$ cat config.mk
export PLATFORM = ihp-sg13g2
export DESIGN_NAME = axi_master_rd_split_flat
export DESIGN_NICKNAME = d
export VERILOG_FILES = /design/src/rtl/axi_master_rd_split_if.sv /design/src/rtl/axi_master_rd_split.sv /design/src/flat_wrapper.sv
export SDC_FILE = /design/constraint.sdc
export NUM_CORES = 1
export LEC_CHECK = 0
export BUFFER_PORTS_ARGS = -buffer_cell sg13g2_buf_2
export CORE_MARGIN = 22
export CORE_UTILIZATION = 55
export CTS_CLUSTER_SIZE = 7
export DETAILED_ROUTE_END_ITERATION = 16
export PLACE_DENSITY = 0.8
export SLEW_MARGIN = 20
export SYNTH_ARGS = -nofsm -noshare
export SYNTH_HDL_FRONTEND = slang
export SYNTH_SLANG_ARGS = --single-unit
$ cat constraint.sdc
create_clock -name clk -period 2.3 [get_ports clk]
set_input_delay 0 -clock clk [delete_from_list [all_inputs] [get_ports clk]]
set_output_delay 0 -clock clk [all_outputs]
set_load 0.02 [all_outputs]
$ cat src/rtl/axi_master_rd_split_if.sv
// AXI4 read-address and read-data channel bundle between the split master and the interconnect.
// Only the signals this master needs are carried.
interface axi_master_rd_split_if #(
  parameter int DATA_W = 64,
  parameter int ADDR_W = 30
);
  logic [3:0]        arid;
  logic [ADDR_W-1:0] araddr;
  logic [7:0]        arlen;
  logic [2:0]        arsize;
  logic [1:0]        arburst;
  logic              arlock;
  logic [3:0]        arcache;
  logic [2:0]        arprot;
  logic [3:0]        arqos;
  logic              arvalid;
  logic              arready;
  logic [DATA_W-1:0] rdata;
  logic [1:0]        rresp;
  logic              rlast;
  logic              rvalid;
  logic              rready;

  modport master (
    output arid, araddr, arlen, arsize, arburst, arlock, arcache, arprot, arqos, arvalid, rready,
    input  arready, rdata, rresp, rlast, rvalid
  );

  modport slave (
    input  arid, araddr, arlen, arsize, arburst, arlock, arcache, arprot, arqos, arvalid, rready,
    output arready, rdata, rresp, rlast, rvalid
  );
endinterface

$ cat src/rtl/axi_master_rd_split.sv
// AXI4 read master: splits one user read into INCR bursts (<= MAX_BURST beats, no 4 KB crossing),
// one burst in flight at a time, beats streamed straight to the user.
module axi_master_rd_split #(
  parameter int DATA_W    = 64,
  parameter int ADDR_W    = 30,
  parameter int LEN_W     = 12,
  parameter int MAX_BURST = 256,
  parameter int AXI_ID    = 0
) (
  input  logic              clk,
  input  logic              rst_n,
  input  logic              rd_start,
  input  logic [ADDR_W-1:0] rd_addr,
  input  logic [LEN_W-1:0]  rd_len,
  output logic              rd_ready,
  output logic [DATA_W-1:0] rd_data,
  output logic              rd_data_valid,
  output logic              rd_done,
  output logic              rd_err,
  output logic              m_axi_r_handshake,
  output logic [2:0]        o_dbg_state,
  axi_master_rd_split_if.master m_axi
);
  // Handshakes: a transfer happens on a rising clk edge where valid and ready are both high;
  // arvalid/araddr/arlen stay stable from assertion until that edge.
  localparam int BPB = DATA_W / 8;
  localparam int SZ  = $clog2(BPB);
  localparam int RW  = LEN_W + 1;
  localparam logic [ADDR_W-1:0] ADDR_MASK = ~ADDR_W'(BPB - 1);

  typedef enum logic [2:0] {S_IDLE, S_CALC, S_AR, S_R, S_DONE} state_t;

  state_t            r_state, w_state_nxt;
  logic [ADDR_W-1:0] r_cur_addr, w_cur_addr_nxt;
  logic [ADDR_W-1:0] r_araddr, w_araddr_nxt;
  logic [RW-1:0]     r_remaining, w_remaining_nxt;
  logic [8:0]        r_burst_beats, w_burst_beats_nxt;
  logic [8:0]        r_beat_cnt, w_beat_cnt_nxt;
  logic [7:0]        r_arlen, w_arlen_nxt;
  logic              r_arvalid, w_arvalid_nxt;
  logic              r_rready, w_rready_nxt;
  logic              r_err, w_err_nxt;
  logic [12:0]       w_to_4k;
  logic [31:0]       w_min;
  logic              w_hs;
  logic              w_last_expected;
  logic              w_unused;

  assign w_unused        = m_axi.rresp[0];
  assign w_hs            = m_axi.rvalid & r_rready;
  assign w_last_expected = (r_beat_cnt + 9'd1) == r_burst_beats;
  // Beats left before the next 4 KB page; at least 1 since cur_addr is beat-aligned.
  assign w_to_4k         = (13'd4096 - {1'b0, r_cur_addr[11:0]}) >> SZ;

  always_comb begin
    w_min = 32'(r_remaining);
    if (w_min > 32'(MAX_BURST)) w_min = 32'(MAX_BURST);
    if (w_min > 32'(w_to_4k))   w_min = 32'(w_to_4k);
  end

  always_comb begin
    w_state_nxt       = r_state;
    w_cur_addr_nxt    = r_cur_addr;
    w_araddr_nxt      = r_araddr;
    w_remaining_nxt   = r_remaining;
    w_burst_beats_nxt = r_burst_beats;
    w_beat_cnt_nxt    = r_beat_cnt;
    w_arlen_nxt       = r_arlen;
    w_arvalid_nxt     = r_arvalid;
    w_rready_nxt      = r_rready;
    w_err_nxt         = r_err;
    case (r_state)
      S_IDLE: begin
        if (rd_start) begin
          w_cur_addr_nxt  = rd_addr & ADDR_MASK;
          w_remaining_nxt = RW'(rd_len) + RW'(1);
          w_err_nxt       = 1'b0;
          w_state_nxt     = S_CALC;
        end
      end
      S_CALC: begin
        w_burst_beats_nxt = 9'(w_min);
        w_araddr_nxt      = r_cur_addr;
        w_arlen_nxt       = 8'(w_min - 32'd1);
        w_arvalid_nxt     = 1'b1;
        w_beat_cnt_nxt    = 9'd0;
        w_state_nxt       = S_AR;
      end
      S_AR: begin
        if (m_axi.arready) begin
          w_arvalid_nxt = 1'b0;
          w_rready_nxt  = 1'b1;
          w_state_nxt   = S_R;
        end
      end
      S_R: begin
        if (w_hs) begin
          w_beat_cnt_nxt = r_beat_cnt + 9'd1;
          // Slave error, or rlast disagreeing with the requested burst length.
          if (m_axi.rresp[1] || (m_axi.rlast != w_last_expected)) w_err_nxt = 1'b1;
          if (m_axi.rlast) begin
            w_rready_nxt    = 1'b0;
            w_cur_addr_nxt  = r_cur_addr + (ADDR_W'(r_burst_beats) << SZ);
            w_remaining_nxt = r_remaining - RW'(r_burst_beats);
            w_state_nxt     = (w_remaining_nxt == '0) ? S_DONE : S_CALC;
          end
        end
      end
      S_DONE:  w_state_nxt = S_IDLE;
      default: w_state_nxt = S_IDLE;
    endcase
  end

  always_ff @(posedge clk) begin
    if (!rst_n) begin
      r_state       <= S_IDLE;
      r_cur_addr    <= '0;
      r_araddr      <= '0;
      r_remaining   <= '0;
      r_burst_beats <= '0;
      r_beat_cnt    <= '0;
      r_arlen       <= '0;
      r_arvalid     <= 1'b0;
      r_rready      <= 1'b0;
      r_err         <= 1'b0;
    end else begin
      r_state       <= w_state_nxt;
      r_cur_addr    <= w_cur_addr_nxt;
      r_araddr      <= w_araddr_nxt;
      r_remaining   <= w_remaining_nxt;
      r_burst_beats <= w_burst_beats_nxt;
      r_beat_cnt    <= w_beat_cnt_nxt;
      r_arlen       <= w_arlen_nxt;
      r_arvalid     <= w_arvalid_nxt;
      r_rready      <= w_rready_nxt;
      r_err         <= w_err_nxt;
    end
  end

  assign rd_ready          = (r_state == S_IDLE);
  assign rd_done           = (r_state == S_DONE);
  assign rd_err            = r_err;
  assign m_axi_r_handshake = w_hs;
  assign rd_data_valid     = w_hs;
  assign rd_data           = w_hs ? m_axi.rdata : '0;
  assign o_dbg_state       = r_state;

  assign m_axi.arid    = 4'(AXI_ID);
  assign m_axi.araddr  = r_araddr;
  assign m_axi.arlen   = r_arlen;
  assign m_axi.arsize  = 3'(SZ);
  assign m_axi.arburst = 2'b01;
  assign m_axi.arlock  = 1'b0;
  assign m_axi.arcache = 4'b0010;
  assign m_axi.arprot  = 3'b000;
  assign m_axi.arqos   = 4'b0000;
  assign m_axi.arvalid = r_arvalid;
  assign m_axi.rready  = r_rready;
endmodule

$ cat src/flat_wrapper.sv
// flat-port wrapper written by rule: the top's interface ports become plain ports
module axi_master_rd_split_flat 
#(
  parameter int DATA_W    = 64,
  parameter int ADDR_W    = 30,
  parameter int LEN_W     = 12,
  parameter int MAX_BURST = 256,
  parameter int AXI_ID    = 0
)
  (clk, rst_n, rd_start, rd_addr, rd_len, rd_ready, rd_data, rd_data_valid, rd_done, rd_err, m_axi_r_handshake, o_dbg_state, m_axi_arid, m_axi_araddr, m_axi_arlen, m_axi_arsize, m_axi_arburst, m_axi_arlock, m_axi_arcache, m_axi_arprot, m_axi_arqos, m_axi_arvalid, m_axi_rready, m_axi_arready, m_axi_rdata, m_axi_rresp, m_axi_rlast, m_axi_rvalid);
  axi_master_rd_split_if #(.DATA_W(DATA_W), .ADDR_W(ADDR_W)) m_axi_i ();
  input  logic clk;
  input  logic rst_n;
  input  logic rd_start;
  input  logic [ADDR_W-1:0] rd_addr;
  input  logic [LEN_W-1:0] rd_len;
  output logic rd_ready;
  output logic [DATA_W-1:0] rd_data;
  output logic rd_data_valid;
  output logic rd_done;
  output logic rd_err;
  output logic m_axi_r_handshake;
  output logic [2:0] o_dbg_state;
  output wire logic [$bits(m_axi_i.arid)-1:0] m_axi_arid;
  output wire logic [$bits(m_axi_i.araddr)-1:0] m_axi_araddr;
  output wire logic [$bits(m_axi_i.arlen)-1:0] m_axi_arlen;
  output wire logic [$bits(m_axi_i.arsize)-1:0] m_axi_arsize;
  output wire logic [$bits(m_axi_i.arburst)-1:0] m_axi_arburst;
  output wire logic [$bits(m_axi_i.arlock)-1:0] m_axi_arlock;
  output wire logic [$bits(m_axi_i.arcache)-1:0] m_axi_arcache;
  output wire logic [$bits(m_axi_i.arprot)-1:0] m_axi_arprot;
  output wire logic [$bits(m_axi_i.arqos)-1:0] m_axi_arqos;
  output wire logic [$bits(m_axi_i.arvalid)-1:0] m_axi_arvalid;
  output wire logic [$bits(m_axi_i.rready)-1:0] m_axi_rready;
  input wire logic [$bits(m_axi_i.arready)-1:0] m_axi_arready;
  input wire logic [$bits(m_axi_i.rdata)-1:0] m_axi_rdata;
  input wire logic [$bits(m_axi_i.rresp)-1:0] m_axi_rresp;
  input wire logic [$bits(m_axi_i.rlast)-1:0] m_axi_rlast;
  input wire logic [$bits(m_axi_i.rvalid)-1:0] m_axi_rvalid;
  assign m_axi_arid = m_axi_i.arid;
  assign m_axi_araddr = m_axi_i.araddr;
  assign m_axi_arlen = m_axi_i.arlen;
  assign m_axi_arsize = m_axi_i.arsize;
  assign m_axi_arburst = m_axi_i.arburst;
  assign m_axi_arlock = m_axi_i.arlock;
  assign m_axi_arcache = m_axi_i.arcache;
  assign m_axi_arprot = m_axi_i.arprot;
  assign m_axi_arqos = m_axi_i.arqos;
  assign m_axi_arvalid = m_axi_i.arvalid;
  assign m_axi_rready = m_axi_i.rready;
  assign m_axi_i.arready = m_axi_arready;
  assign m_axi_i.rdata = m_axi_rdata;
  assign m_axi_i.rresp = m_axi_rresp;
  assign m_axi_i.rlast = m_axi_rlast;
  assign m_axi_i.rvalid = m_axi_rvalid;
  axi_master_rd_split #(.DATA_W(DATA_W), .ADDR_W(ADDR_W), .LEN_W(LEN_W), .MAX_BURST(MAX_BURST), .AXI_ID(AXI_ID)) u_core (.clk(clk), .rst_n(rst_n), .rd_start(rd_start), .rd_addr(rd_addr), .rd_len(rd_len), .rd_ready(rd_ready), .rd_data(rd_data), .rd_data_valid(rd_data_valid), .rd_done(rd_done), .rd_err(rd_err), .m_axi_r_handshake(m_axi_r_handshake), .o_dbg_state(o_dbg_state), .m_axi(m_axi_i));
endmodule
# Word-level counts from Yosys, hierarchy flattened
# Index checks and enable logic that the tools add are counted.
# totals
register_bits,105
in_bits,114
out_inout_bits,133
wordCells,72
# classes
add_sub_neg,6
order_cmp,2
n_eq_ne,11
muxes,29
bitwise_logic,1
n_reduce_logical,13
# ops
cell,count
2-to-1 mux 30 bit,3
2-to-1 mux 64 bit,1
case mux 30 bit (2 select lines),1
2-to-1 mux 13 bit,4
adder 30 x 12 -> 30 bit,1
case mux 13 bit (2 select lines),1
2-to-1 mux 9 bit,2
case mux 9 bit (2 select lines),1
AND reduction 4 bit,4
2-to-1 mux 3 bit,5
adder 12 x 1 -> 13 bit (second input constant),1
greater-than comparator 13 x 10 -> 1 bit,1
greater-than comparator 13 x 9 -> 1 bit (second input constant),1
logical NOT 13 bit,1
subtractor 13 x 12 -> 13 bit (first input constant),1
subtractor 13 x 9 -> 13 bit,1
case mux 3 bit (4 select lines),1
adder 9 x 1 -> 9 bit (second input constant),1
equality test 9 bit,1
nonzero test 2 bit,4
subtractor 8 x 1 -> 8 bit (second input constant),1
2-to-1 mux 1 bit,7
equality test 3 x 2 -> 1 bit (second input constant),2
inequality test 2 bit (second input constant),3
other kinds (9),13

# Depth between registers and ports, before layout
# Gate-level depths: netlist of the first run.
# depth
word_depth,7
ltp_mapped,14
mapped_depth_nobuf,10

# Worst setup path before layout of the first run
# Ideal clock, no wire load.
# synth_path
path_kind,reg2reg
from,register u_core.r_burst_beats[0]
to,register u_core.r_cur_addr[28]
setup_ns,0.139
arrival_time_ns,1.734
t_required_ns,2.161
setup_slack_ns,0.427
path_stages_with_launch,13
n_path_buf,2
period_less_slack_ns,1.873
cell_sequence,dfrbpq_1 > buf_8 > a22oi_1 > or2_1 > a221oi_1 > a21o_2 > a21oi_2 > or4_1 > buf_4 > nor3_2 > nand3_1 > mux2_1 > a221oi_1
# synth_between
elab_chain_cells,4
# synth_rtl
element,line,text
start: declaration,axi_master_rd_split.sv:37,"logic [8:0] r_burst_beats, w_burst_beats_nxt;"
start signal: assignment,axi_master_rd_split.sv:131,r_burst_beats <= w_burst_beats_nxt;
adder 30 x 12 -> 30 bit,axi_master_rd_split.sv:103,w_cur_addr_nxt = r_cur_addr + (ADDR_W'(r_burst_beats) << SZ);
2-to-1 mux 30 bit,axi_master_rd_split.sv:101,if (m_axi.rlast) begin
2-to-1 mux 30 bit,axi_master_rd_split.sv:97,if (w_hs) begin
case mux 30 bit (2 select lines),axi_master_rd_split.sv:72,case (r_state)
end signal: assignment,axi_master_rd_split.sv:128,r_cur_addr <= w_cur_addr_nxt;
end: declaration,axi_master_rd_split.sv:34,"logic [ADDR_W-1:0] r_cur_addr, w_cur_addr_nxt;"
# Every way passes these cells. The select of a mux whose other input is x is not followed.
# A chain may end at the register's enable or synchronous reset.

# Worst setup path in the final report of the first run
# layout_path
from,register u_core.r_cur_addr[4]
to,"register u_core.r_arlen[3], in the netlist u_core.m_axi.arlen[3]"
# layout_between
elab_chain_cells,4
# layout_rtl
element,line,text
subtractor 13 x 12 -> 13 bit *,axi_master_rd_split.sv:53,"assign w_to_4k = (13'd4096 - {1'b0, r_cur_addr[11:0]}) >> SZ;"
greater-than comparator 13 x 10 -> 1 bit,axi_master_rd_split.sv:58,if (w_min > 32'(w_to_4k)) w_min = 32'(w_to_4k);
2-to-1 mux 9 bit *,axi_master_rd_split.sv:58,
subtractor 8 x 1 -> 8 bit *,axi_master_rd_split.sv:84,w_arlen_nxt = 8'(w_min - 32'd1);
end signal: assignment,axi_master_rd_split.sv:133,r_arlen <= w_arlen_nxt;
end: declaration,axi_master_rd_split.sv:39,"logic [7:0] r_arlen, w_arlen_nxt;"
# Every way passes the cells marked *; elsewhere a longest branch is shown, timed or not.

==> results.yml, run 1 <==
job:
  max-cap-violations: 0
cells_and_area:
  area_growth_pct: 29.0
  multi_input_area_um2: 7830
  layout_common_cells: "buf_2, nand2_1, buf_1"
  drive_gt1_share_pct: 17.2
  ff_latch_area_um2: 4850
  nets: 1559
  n_antenna_cell: 0
  fin_util_pct: 73.0
  fill_cells: 1245
  final_common_cell: "buf_2"
  postLayoutCellArea_um2: 17900
grt:
  antenna_found_initial: 0
  grt_pass1_wl_um: 56200
  grt_pass1_vias: 8178
  grt.total_usage_pct: 11.7
  grt_overflow: 0
  grt_max_degree: 17
setup_path:
  cp_max_fo: 7
  r2r_cells: 11
  cp-start-kind: "register"
  r2r-end: "u_core.m_axi.arlen[3]"
  cp.arrival_ns: 2.34
  critPathKind: "reg2reg"
  r2r_slack_ns: 0.15
  endpoint_kind: "register"
  critical_path_required_ns: 2.49
  regToRegStartpoint: "u_core.r_cur_addr[4]"
logic_synthesis:
  synth_top_area_share_pct: 34.9
  synth_area_leaders: "dfrbpq_1, nand2_1, a21oi_1, and2_1, o21ai_1"
  yosysSeqAreaShare_pct: 34.9
  synth_top_area_cell: "dfrbpq_1"
  yosysWarnings: 1
  ys_types: 36
  synth_area_um2: 13900
  syn_area_per_cell_um2: 13.0
  syn_inst: 1068
  synth_seq_cells: 99
  ys.flop_type: "dfrbpq_1"
clock_network:
  clkTransAtPathRegs_ns: 0.03
  clock_latency_ns: 0.30
  cts_sinks: 99
  cts-htree-levels: 4
  cts_tree: "built"
  clockBufferDepth: 2
  cts.root.buffer_cell: "buf_8"
  cts_inserted_buffers: 17
floorplanning:
  core_um2: 24500
  pin_count: 247
  die-area_um2: 41200
  rows: 41
  start_util_pct: 56.6
  die_w_um: 203
  nWellTaps: 0
  die-height_um: 203
sta:
  finalClockSkew_ns: 0.00292
  worstMarginPinSlew_ns: 0.400
  hold_viol: 0
  rsz0062_at_grt: "no"
  maxSlewViolCount: 0
  drv_fanout: 1
  relSlewSlack_pct: 84.1
  finalCritPeriodShare_pct: 93.6
  fin_tns_setup_ns: 0
  postLayoutSetupSlackWorst_ns: 0.147
  min_period_ns: 2.15
  fmax_mhz: 464
  finalSetupViolCount: 0
placed_design:
  gp_congestion: 0.648
  dpl.hpwl_um: 29500
  dpl_cell_area_um2: 16600
  dpl_worst_slack_ns: 0.190
  io_buffers: 218
min_path:
  min_to: "u_core.r_remaining[10]"
  worstHoldPathType: "in2reg"
  hp-start: "rd_len[10]"
  whs_path_depth: 4
route:
  wl_per_cell_um: 25.3
  drc: 0
  viasPerCell: 5.68
  wl_metal2_um: 19800
  drt_wl_total_um: 36800
  wl_metal3_um: 15800
  wl_metal4_um: 1260
  via_count: 8271
  drt-pass1-iter-count: 5
  antenna_left: 0
  drt_first_iter_violations: 475
pwr:
  power_density_nw_per_um2: 289
  p_leak_uw: 0.510
  finalPower_uw: 5190
  vdd_ir_drop_max_mv: 8.79
status:
  violations: "fanout limit"
  status: "finished, violations left"
repair_timing:
action,4_1_cts,5_1_grt
hold endpoints to repair,32,0
setup buffers,0,2
setup endpoints to repair,0,2
resized for setup,0,1
hold buffers,32,0
where the power goes:
part           switching (uW)  internal (uW)  total (uW)
clock network             546           1060        1610
registers                85.0           2470        2560
logic                     594            430        1020
worst max-delay path, stage by stage (launching register included):
cell and delay [ns]:
dfrbpq_1 0.25, or4_1 0.33, nor3_1 0.15, o21ai_1 0.11, a221oi_1 0.20, o21ai_1 0.15, o21ai_1 0.20, buf_2 0.17
buf_2 0.14, mux2_1 0.17, o21ai_1 0.08, and2_1 0.10
through the flow:
| step | cells | hold WS (ns) |
|---|---|---|
| 2_1_floorplan | 1189 | 0.0863 |
| 3_3_place_gp | 1392 | 0.197 |
| 3_5_place_dp | 1392 | 0.206 |
| 4_1_cts | 1454 | 0.00358 |
| 5_1_grt | 1456 | 0.00264 |
| 6_report | 1456 | 0.0199 |
logic make-up after synthesis:
family | after synthesis | synth area share (%)
XOR/XNOR | 54 | 5.64
multiplexers | 17 | 2.22
buffers and inverters | 162 | 8.71
other | 2 | 0.104
flip-flops | 99 | 34.9
AO/OA/AOI/OAI | 262 | 19.2
AND/OR/NAND/NOR | 472 | 29.2
cells in the mapped netlist (20+ instances only):
cell type	count
a21o_1	20
nand3_1	27
nand2b_1	30
dfrbpq_1	99
inv_1	34
a21oi_1	95
a221oi_1	30
and2_1	92
nor3_1	30
buf_1	113
xnor2_1	45
a22oi_1	23
o21ai_1	91
nand2_1	122
nor2_1	98
flip-flops by register name (all words and copies together) (netlist names):
signal,flops
u_core.r_beat_cnt,9
u_core.rd_err,1
u_core.o_dbg_state,3
u_core.r_burst_beats,9
u_core.m_axi.araddr,27
u_core.m_axi.arlen,8
u_core.r_cur_addr,27
u_core.r_remaining,13
u_core.m_axi.arvalid,1
u_core.m_axi.rready,1
layer usage:
layer	GRT usage (%)	share of wire, %
Metal4	0.0107	3.4
Metal5	0	0.098
Metal3	18.3	43
Metal2	29.8	54
layout make-up:
type                            count  area share [%]
Clock inverter                     13           0.395
Clock buffer                       17            4.18
Multi-Input combinational cell    805            43.7
Tie cell                          123            4.98
Timing Repair Buffer              365            18.7
Inverter                           34            1.03
Sequential cell                    99            27.1
how the worst max path moves through the flow:
stage / slack (ns) / cells after the start / from / to
final: 0.15 / 11 / u_core.r_cur_addr[4] / u_core.m_axi.arlen[3]
after detailed placement: 0.19 / 11 / u_core.r_cur_addr[4] / u_core.m_axi.arlen[3]
after global routing: 0.01 / 12 / u_core.r_beat_cnt[0] / u_core.rd_err
after global placement: 0.25 / 11 / u_core.r_cur_addr[4] / u_core.m_axi.arlen[2]
after floorplan: 0.43 / 12 / u_core.r_burst_beats[0] / u_core.r_cur_addr[28]
after CTS: 0.06 / 11 / u_core.r_beat_cnt[2] / u_core.rd_err
Power figures use the tool's default switching activity.
==> inputs of run 2 (changes only) <==
--- a/config.mk
+++ b/config.mk
@@ -8,6 +8,7 @@
 export BUFFER_PORTS_ARGS = -buffer_cell sg13g2_buf_2
 export CORE_MARGIN = 22
 export CORE_UTILIZATION = 55
+export CTS_BUF_LIST = sg13g2_buf_8
 export CTS_CLUSTER_SIZE = 7
 export DETAILED_ROUTE_END_ITERATION = 16
 export PLACE_DENSITY = 0.8
==> run 2 against run 1 <==
Against the previous run:
- the flow still finishes with violations (fanout limit)
- count of clock-buffer cells in the layout did not move
- fmax barely moved
- final area fell by 4.3%
- final cell count fell by 1.8%
- sequential cell count did not move
- first-iteration DRC count fell by 5.7%
- via count fell by 2.1%
- non-clock buffer count fell by 26
- critical path type unchanged
- largest cell class unchanged
==> results.yml, run 2 (same netlist as run 1, synthesis figures left out) <==
status:
  status: "finished, violations left"
  violations: "fanout limit"
grt:
  grtUsagemetal4_pct: 0.0641
  grt.total_usage_pct: 11.4
  grt_overflow: 0
  grt_pass1_wl_um: 54800
  grt_max_degree: 17
  grt_use_metal2_pct: 28.6
  grt_pass1_vias: 8010
  antenna_found_initial: 0
  gr-usage-metal3_pct: 18.1
  top_usage_layer: "Metal2"
sta:
  finalCritPeriodShare_pct: 93.6
  finalSetupViolCount: 0
  hold_viol: 0
  min_period_ns: 2.15
  finalClockSkew_ns: 0.00553
  maxSlewViolCount: 0
  worstMarginPinSlew_ns: 0.399
  fmax_mhz: 464
  drv_fanout: 1
  relSlewSlack_pct: 84.1
  whs_ns: 0.0194
  rsz0062_at_grt: "no"
  fin_tns_setup_ns: 0
pwr:
  power_density_nw_per_um2: 266
  vdd_ir_drop_max_mv: 6.04
  p_leak_uw: 0.535
cells_and_area:
  drive_gt1_share_pct: 17.4
  area_growth_pct: 23.6
  final_common_cell: "buf_2"
  layout_common_cells: "buf_2, nand2_1, buf_1"
  postLayoutCellArea_um2: 17200
  n_antenna_cell: 0
  nets: 1533
  fin_util_pct: 69.9
  stdcell_count: 1430
setup_path:
  startpoint: "u_core.r_cur_addr[4]"
  r2r_cells: 11
  critPathKind: "reg2reg"
  regToRegStartpoint: "u_core.r_cur_addr[4]"
  cp_max_fo: 7
  endpoint_kind: "register"
  r2r_slack_ns: 0.15
  critical_path_required_ns: 2.42
  r2r-end: "u_core.m_axi.arlen[3]"
  cp-start-kind: "register"
  cp.arrival_ns: 2.27
floorplanning:
  rows: 41
  nWellTaps: 0
  core_um2: 24500
  die-area_um2: 41200
  die_w_um: 203
  die-height_um: 203
  pin_count: 247
  start_util_pct: 56.6
route:
  via_count: 8094
  drt-pass1-iter-count: 4
  drc: 0
  viasPerCell: 5.66
  drt_wl_total_um: 35700
  drt_first_iter_violations: 448
  wl_per_cell_um: 25.0
  antenna_left: 0
placed_design:
  dpl.hpwl_um: 29500
  gp_congestion: 0.648
  io_buffers: 218
  place_inst: 1392
  dpl_cell_area_um2: 16600
min_path:
  whs_path_depth: 5
  worstHoldPathType: "in2reg"
  min_to: "u_core.r_cur_addr[7]"
  hp-start: "rd_addr[7]"
clock_network:
  cts-htree-levels: 4
  cts_tree: "built"
  clock_latency_ns: 0.24
  postCtsSetupBuffers: 0
  clockBufferDepth: 2
  clkTransAtPathRegs_ns: 0.03
  cts_sinks: 99
  cts.root.buffer_cell: "buf_8"
  cts_inserted_buffers: 17
job:
  max-cap-violations: 0
[run 2: worst max-delay path, cell delays in order, from the launching register on]
cell and delay (ns):
dfrbpq_1 0.24, or4_1 0.32, nor3_1 0.15, o21ai_1 0.11, a221oi_1 0.20, o21ai_1 0.15, o21ai_1 0.20, buf_2 0.17
buf_2 0.14, mux2_1 0.18, o21ai_1 0.08, and2_1 0.10
[run 2: power by group]
part,internal (uW),switching (uW),total [uW]
Sequential,2470,84.0,2560
Clock,557,459,1020
Combinational,409,584,993
Total,3440,1130,4570
[run 2: final cells by class]
cell class | instances | area (um2)
clock buffers | 17 | 401
clock inverters | 13 | 70.8
fillers | 1313 | 7380
inverters | 34 | 185
multi-input cells | 805 | 7830
flip-flops and latches | 99 | 4850
tie cells | 123 | 893
repair buffers | 339 | 2940
[run 2: how the worst max path moves through the flow]
stage / end / slack [ns] / depth (start not counted)
after detailed placement: u_core.m_axi.arlen[3] / 0.19 / 11
after global placement: u_core.m_axi.arlen[2] / 0.25 / 11
final: u_core.m_axi.arlen[3] / 0.15 / 11
after global routing: u_core.m_axi.arlen[3] / 0.01 / 11
after floorplan: u_core.r_cur_addr[28] / 0.43 / 12
after CTS: u_core.o_dbg_state[2] / 0.17 / 11
[run 2: timing repair]
| action | in CTS | in global routing |
|---|---|---|
| endpoints found under the setup margin | 0 | 1 |
| hold buffers | 8 | 0 |
| hold endpoints to repair | 8 | 0 |
| resized for setup | 0 | 1 |
[run 2: per-layer routing]
metal   wire length (um)  up-vias  part of all wire (%)
Metal3             15500      221                    43
Metal2             19100     3618                    53
Metal5                56        -                  0.16
Metal1                 -     4248                     -
Metal4              1080        7                   3.0
[run 2: stage by stage]
step / power, uW / setup slack, ns
after floorplan: 3250 / 0.427
after global placement: 3520 / 0.247
after detailed placement: 3540 / 0.190
after CTS: 4560 / 0.167
after global routing: 4760 / 0.0118
final: 4570 / 0.147
==> inputs of run 3 (changes only) <==
--- a/config.mk
+++ b/config.mk
@@ -5,13 +5,14 @@
 export SDC_FILE = /design/constraint.sdc
 export NUM_CORES = 1
 export LEC_CHECK = 0
-export BUFFER_PORTS_ARGS = -buffer_cell sg13g2_buf_2
+export BUFFER_PORTS_ARGS = -buffer_cell sg13g2_buf_4
+export CAP_MARGIN = 40
 export CORE_MARGIN = 22
-export CORE_UTILIZATION = 55
+export CORE_UTILIZATION = 45
 export CTS_BUF_LIST = sg13g2_buf_8
 export CTS_CLUSTER_SIZE = 7
 export DETAILED_ROUTE_END_ITERATION = 16
-export PLACE_DENSITY = 0.8
+export PLACE_DENSITY = 0.67
 export SLEW_MARGIN = 20
 export SYNTH_ARGS = -nofsm -noshare
 export SYNTH_HDL_FRONTEND = slang
==> run 3 against run 2 <==
Against the previous run:
- the flow still finishes with violations (fanout limit)
- worst setup slack better by 0.034 ns
- register-to-register slack improved by 0.03 ns
- via count is 0.21% lower
- count of clock-buffer cells in the layout did not move
- utilization decreased by 9.5 points
- global-route usage down 1.0 points
- clock skew is 0.00091 ns higher
- first-iteration DRC count fell by 17%
- largest power group unchanged
==> results.yml, run 3 (same netlist as run 1, synthesis figures left out) <==
status:
  status: "finished, violations left"
  violations: "fanout limit"
job:
  max-cap-violations: 0
route:
  drt_wl_total_um: 37500
  viasPerCell: 5.62
  antenna_left: 0
  drt_first_iter_violations: 373
  wl_metal2_um: 19800
  via_count: 8077
  highest_layer: "Metal5"
  wl_metal4_um: 832
  wl_per_cell_um: 26.1
  wl_metal3_um: 16900
  drt-pass1-iter-count: 4
  drc: 0
pwr:
  vdd_ir_drop_max_mv: 6.95
  p_seq_share_pct: 54.7
  power_density_nw_per_um2: 254
  switching_share_pct: 24.9
  combPwrFrac_pct: 23.0
  p_leak_uw: 0.858
  clkPwrFrac_pct: 22.2
  p_int_uw: 3510
  switchingPower_uw: 1160
setup_path:
  critPathSlowestCell: "a221oi_1"
  critical_path_required_ns: 2.42
  critPathMaxStageDelay_ns: 0.24
  endpoint_kind: "register"
  cp.arrival_ns: 2.24
  critPathKind: "reg2reg"
  cp_common_cell: "o21ai_1"
  cp-start-kind: "register"
  cp_max_fo: 5
  worstPathCellList: "buf_2, buf_1, nor2_1, o21ai_1, o21ai_1, nand3_1, a221oi_1, o21ai_1, a22oi_1, nand4_1, xnor2_1, a21oi_1"
grt:
  grt_pass1_wl_um: 57300
  grt_max_degree: 17
  grt.total_usage_pct: 10.4
  antenna_found_initial: 0
  grt_pass1_vias: 8272
  grt_overflow: 0
sta:
  finalClockSkew_ns: 0.00644
  finalCritPeriodShare_pct: 92.1
  fmax_mhz: 472
  min_period_ns: 2.12
  whs_ns: 0.0176
  fin_tns_setup_ns: 0
  hold_viol: 0
  rsz0062_at_grt: "no"
  worstMarginPinSlew_ns: 0.336
  drv_fanout: 1
  relSlewSlack_pct: 86.6
  maxSlewViolCount: 0
  finalSetupViolCount: 0
cells_and_area:
  fin_util_pct: 60.4
  area_growth_pct: 32.5
  postLayoutCellArea_um2: 18400
  nets: 1539
  layout_common_cells: "buf_4, nand2_1, buf_1"
  final_common_cell: "buf_4"
  fill_cells: 1709
  drive_gt1_share_pct: 17.3
  n_antenna_cell: 0
clock_network:
  cts_sinks: 99
  cts.root.buffer_cell: "buf_8"
  clkTransAtPathRegs_ns: 0.04
  cts_inserted_buffers: 17
  cts-htree-levels: 4
  clock_latency_ns: 0.24
  clockBufferDepth: 2
  cts_tree: "built"
floorplanning:
  pin_count: 247
  start_util_pct: 45.6
  rows: 46
  die_w_um: 220
  core_um2: 30500
  die-area_um2: 48300
  nWellTaps: 0
  die-height_um: 220
placed_design:
  dpl_cell_area_um2: 17800
  gp_congestion: 0.580
  dpl.hpwl_um: 31300
  io_buffers: 218
min_path:
  worstHoldPathType: "in2reg"
==> run 3: critical path: cells and delay by family (launching register included) <==
kind            cells  cell delay [ns]
compound gates      6             0.92
xor+xnor            1             0.13
buf+inv             2             0.26
flops               1             0.23
simple gates        3             0.47
==> run 3: layer usage <==
| metal | global-route usage, % | vias up |
|---|---|---|
| Metal4 | 0.184 | 3 |
| Metal5 | 0 | - |
| Metal2 | 25.1 | 3654 |
| Metal3 | 17.1 | 160 |
| Metal1 | - | 4260 |
==> run 3: worst paths after layout <==
kind / startpoint / to / slack [ns] / cells past startpoint
worst max-delay path: u_core.r_cur_addr[4] / u_core.m_axi.arlen[7] / 0.18 / 12
worst min-delay path: rd_addr[5] / u_core.r_cur_addr[5] / 0.02 / 5
worst max register to register: u_core.r_cur_addr[4] / u_core.m_axi.arlen[7] / 0.18 / 12
worst min register to register: u_core.m_axi.arlen[6] / u_core.m_axi.arlen[6] / 0.29 / 2
==> run 3: repair_timing <==
item                                    4_1_cts  5_1_grt
hold buffers                                 10        0
setup buffers                                 0        2
endpoints found under the setup margin        0        3
endpoints found under the hold margin        10        0
gates resized for setup                       0        1
==> run 3: cell type report <==
cell class / count / area [um2] / area share [%]
multi-input combinational: 805 / 7820 / 42.5
sequential: 99 / 4850 / 26.3
timing repair buffer: 345 / 4190 / 22.8
tie: 123 / 893 / 4.85
clock buffer: 17 / 401 / 2.18
inverter: 34 / 185 / 1.01
clock inverter: 13 / 70.8 / 0.384
==> run 3: stage by stage <==
step	instances	worst slack [ns]	total power [uW]
floorplan	1189	0.427	3250
global route	1436	0.0000506	4870
global placement	1394	0.202	3620
CTS	1434	0.146	4680
detailed placement	1394	0.162	3630
finish	1436	0.181	4670
==> run 3: power by group through the flow <==
stage	clock network, uW	logic [uW]	registers [uW]
3_5_place_dp	0	1050	2580
4_1_cts	1060	1070	2550
6_report	1040	1080	2550
5_1_grt	1120	1190	2560
3_3_place_gp	0	1040	2580
2_1_floorplan	0	702	2550
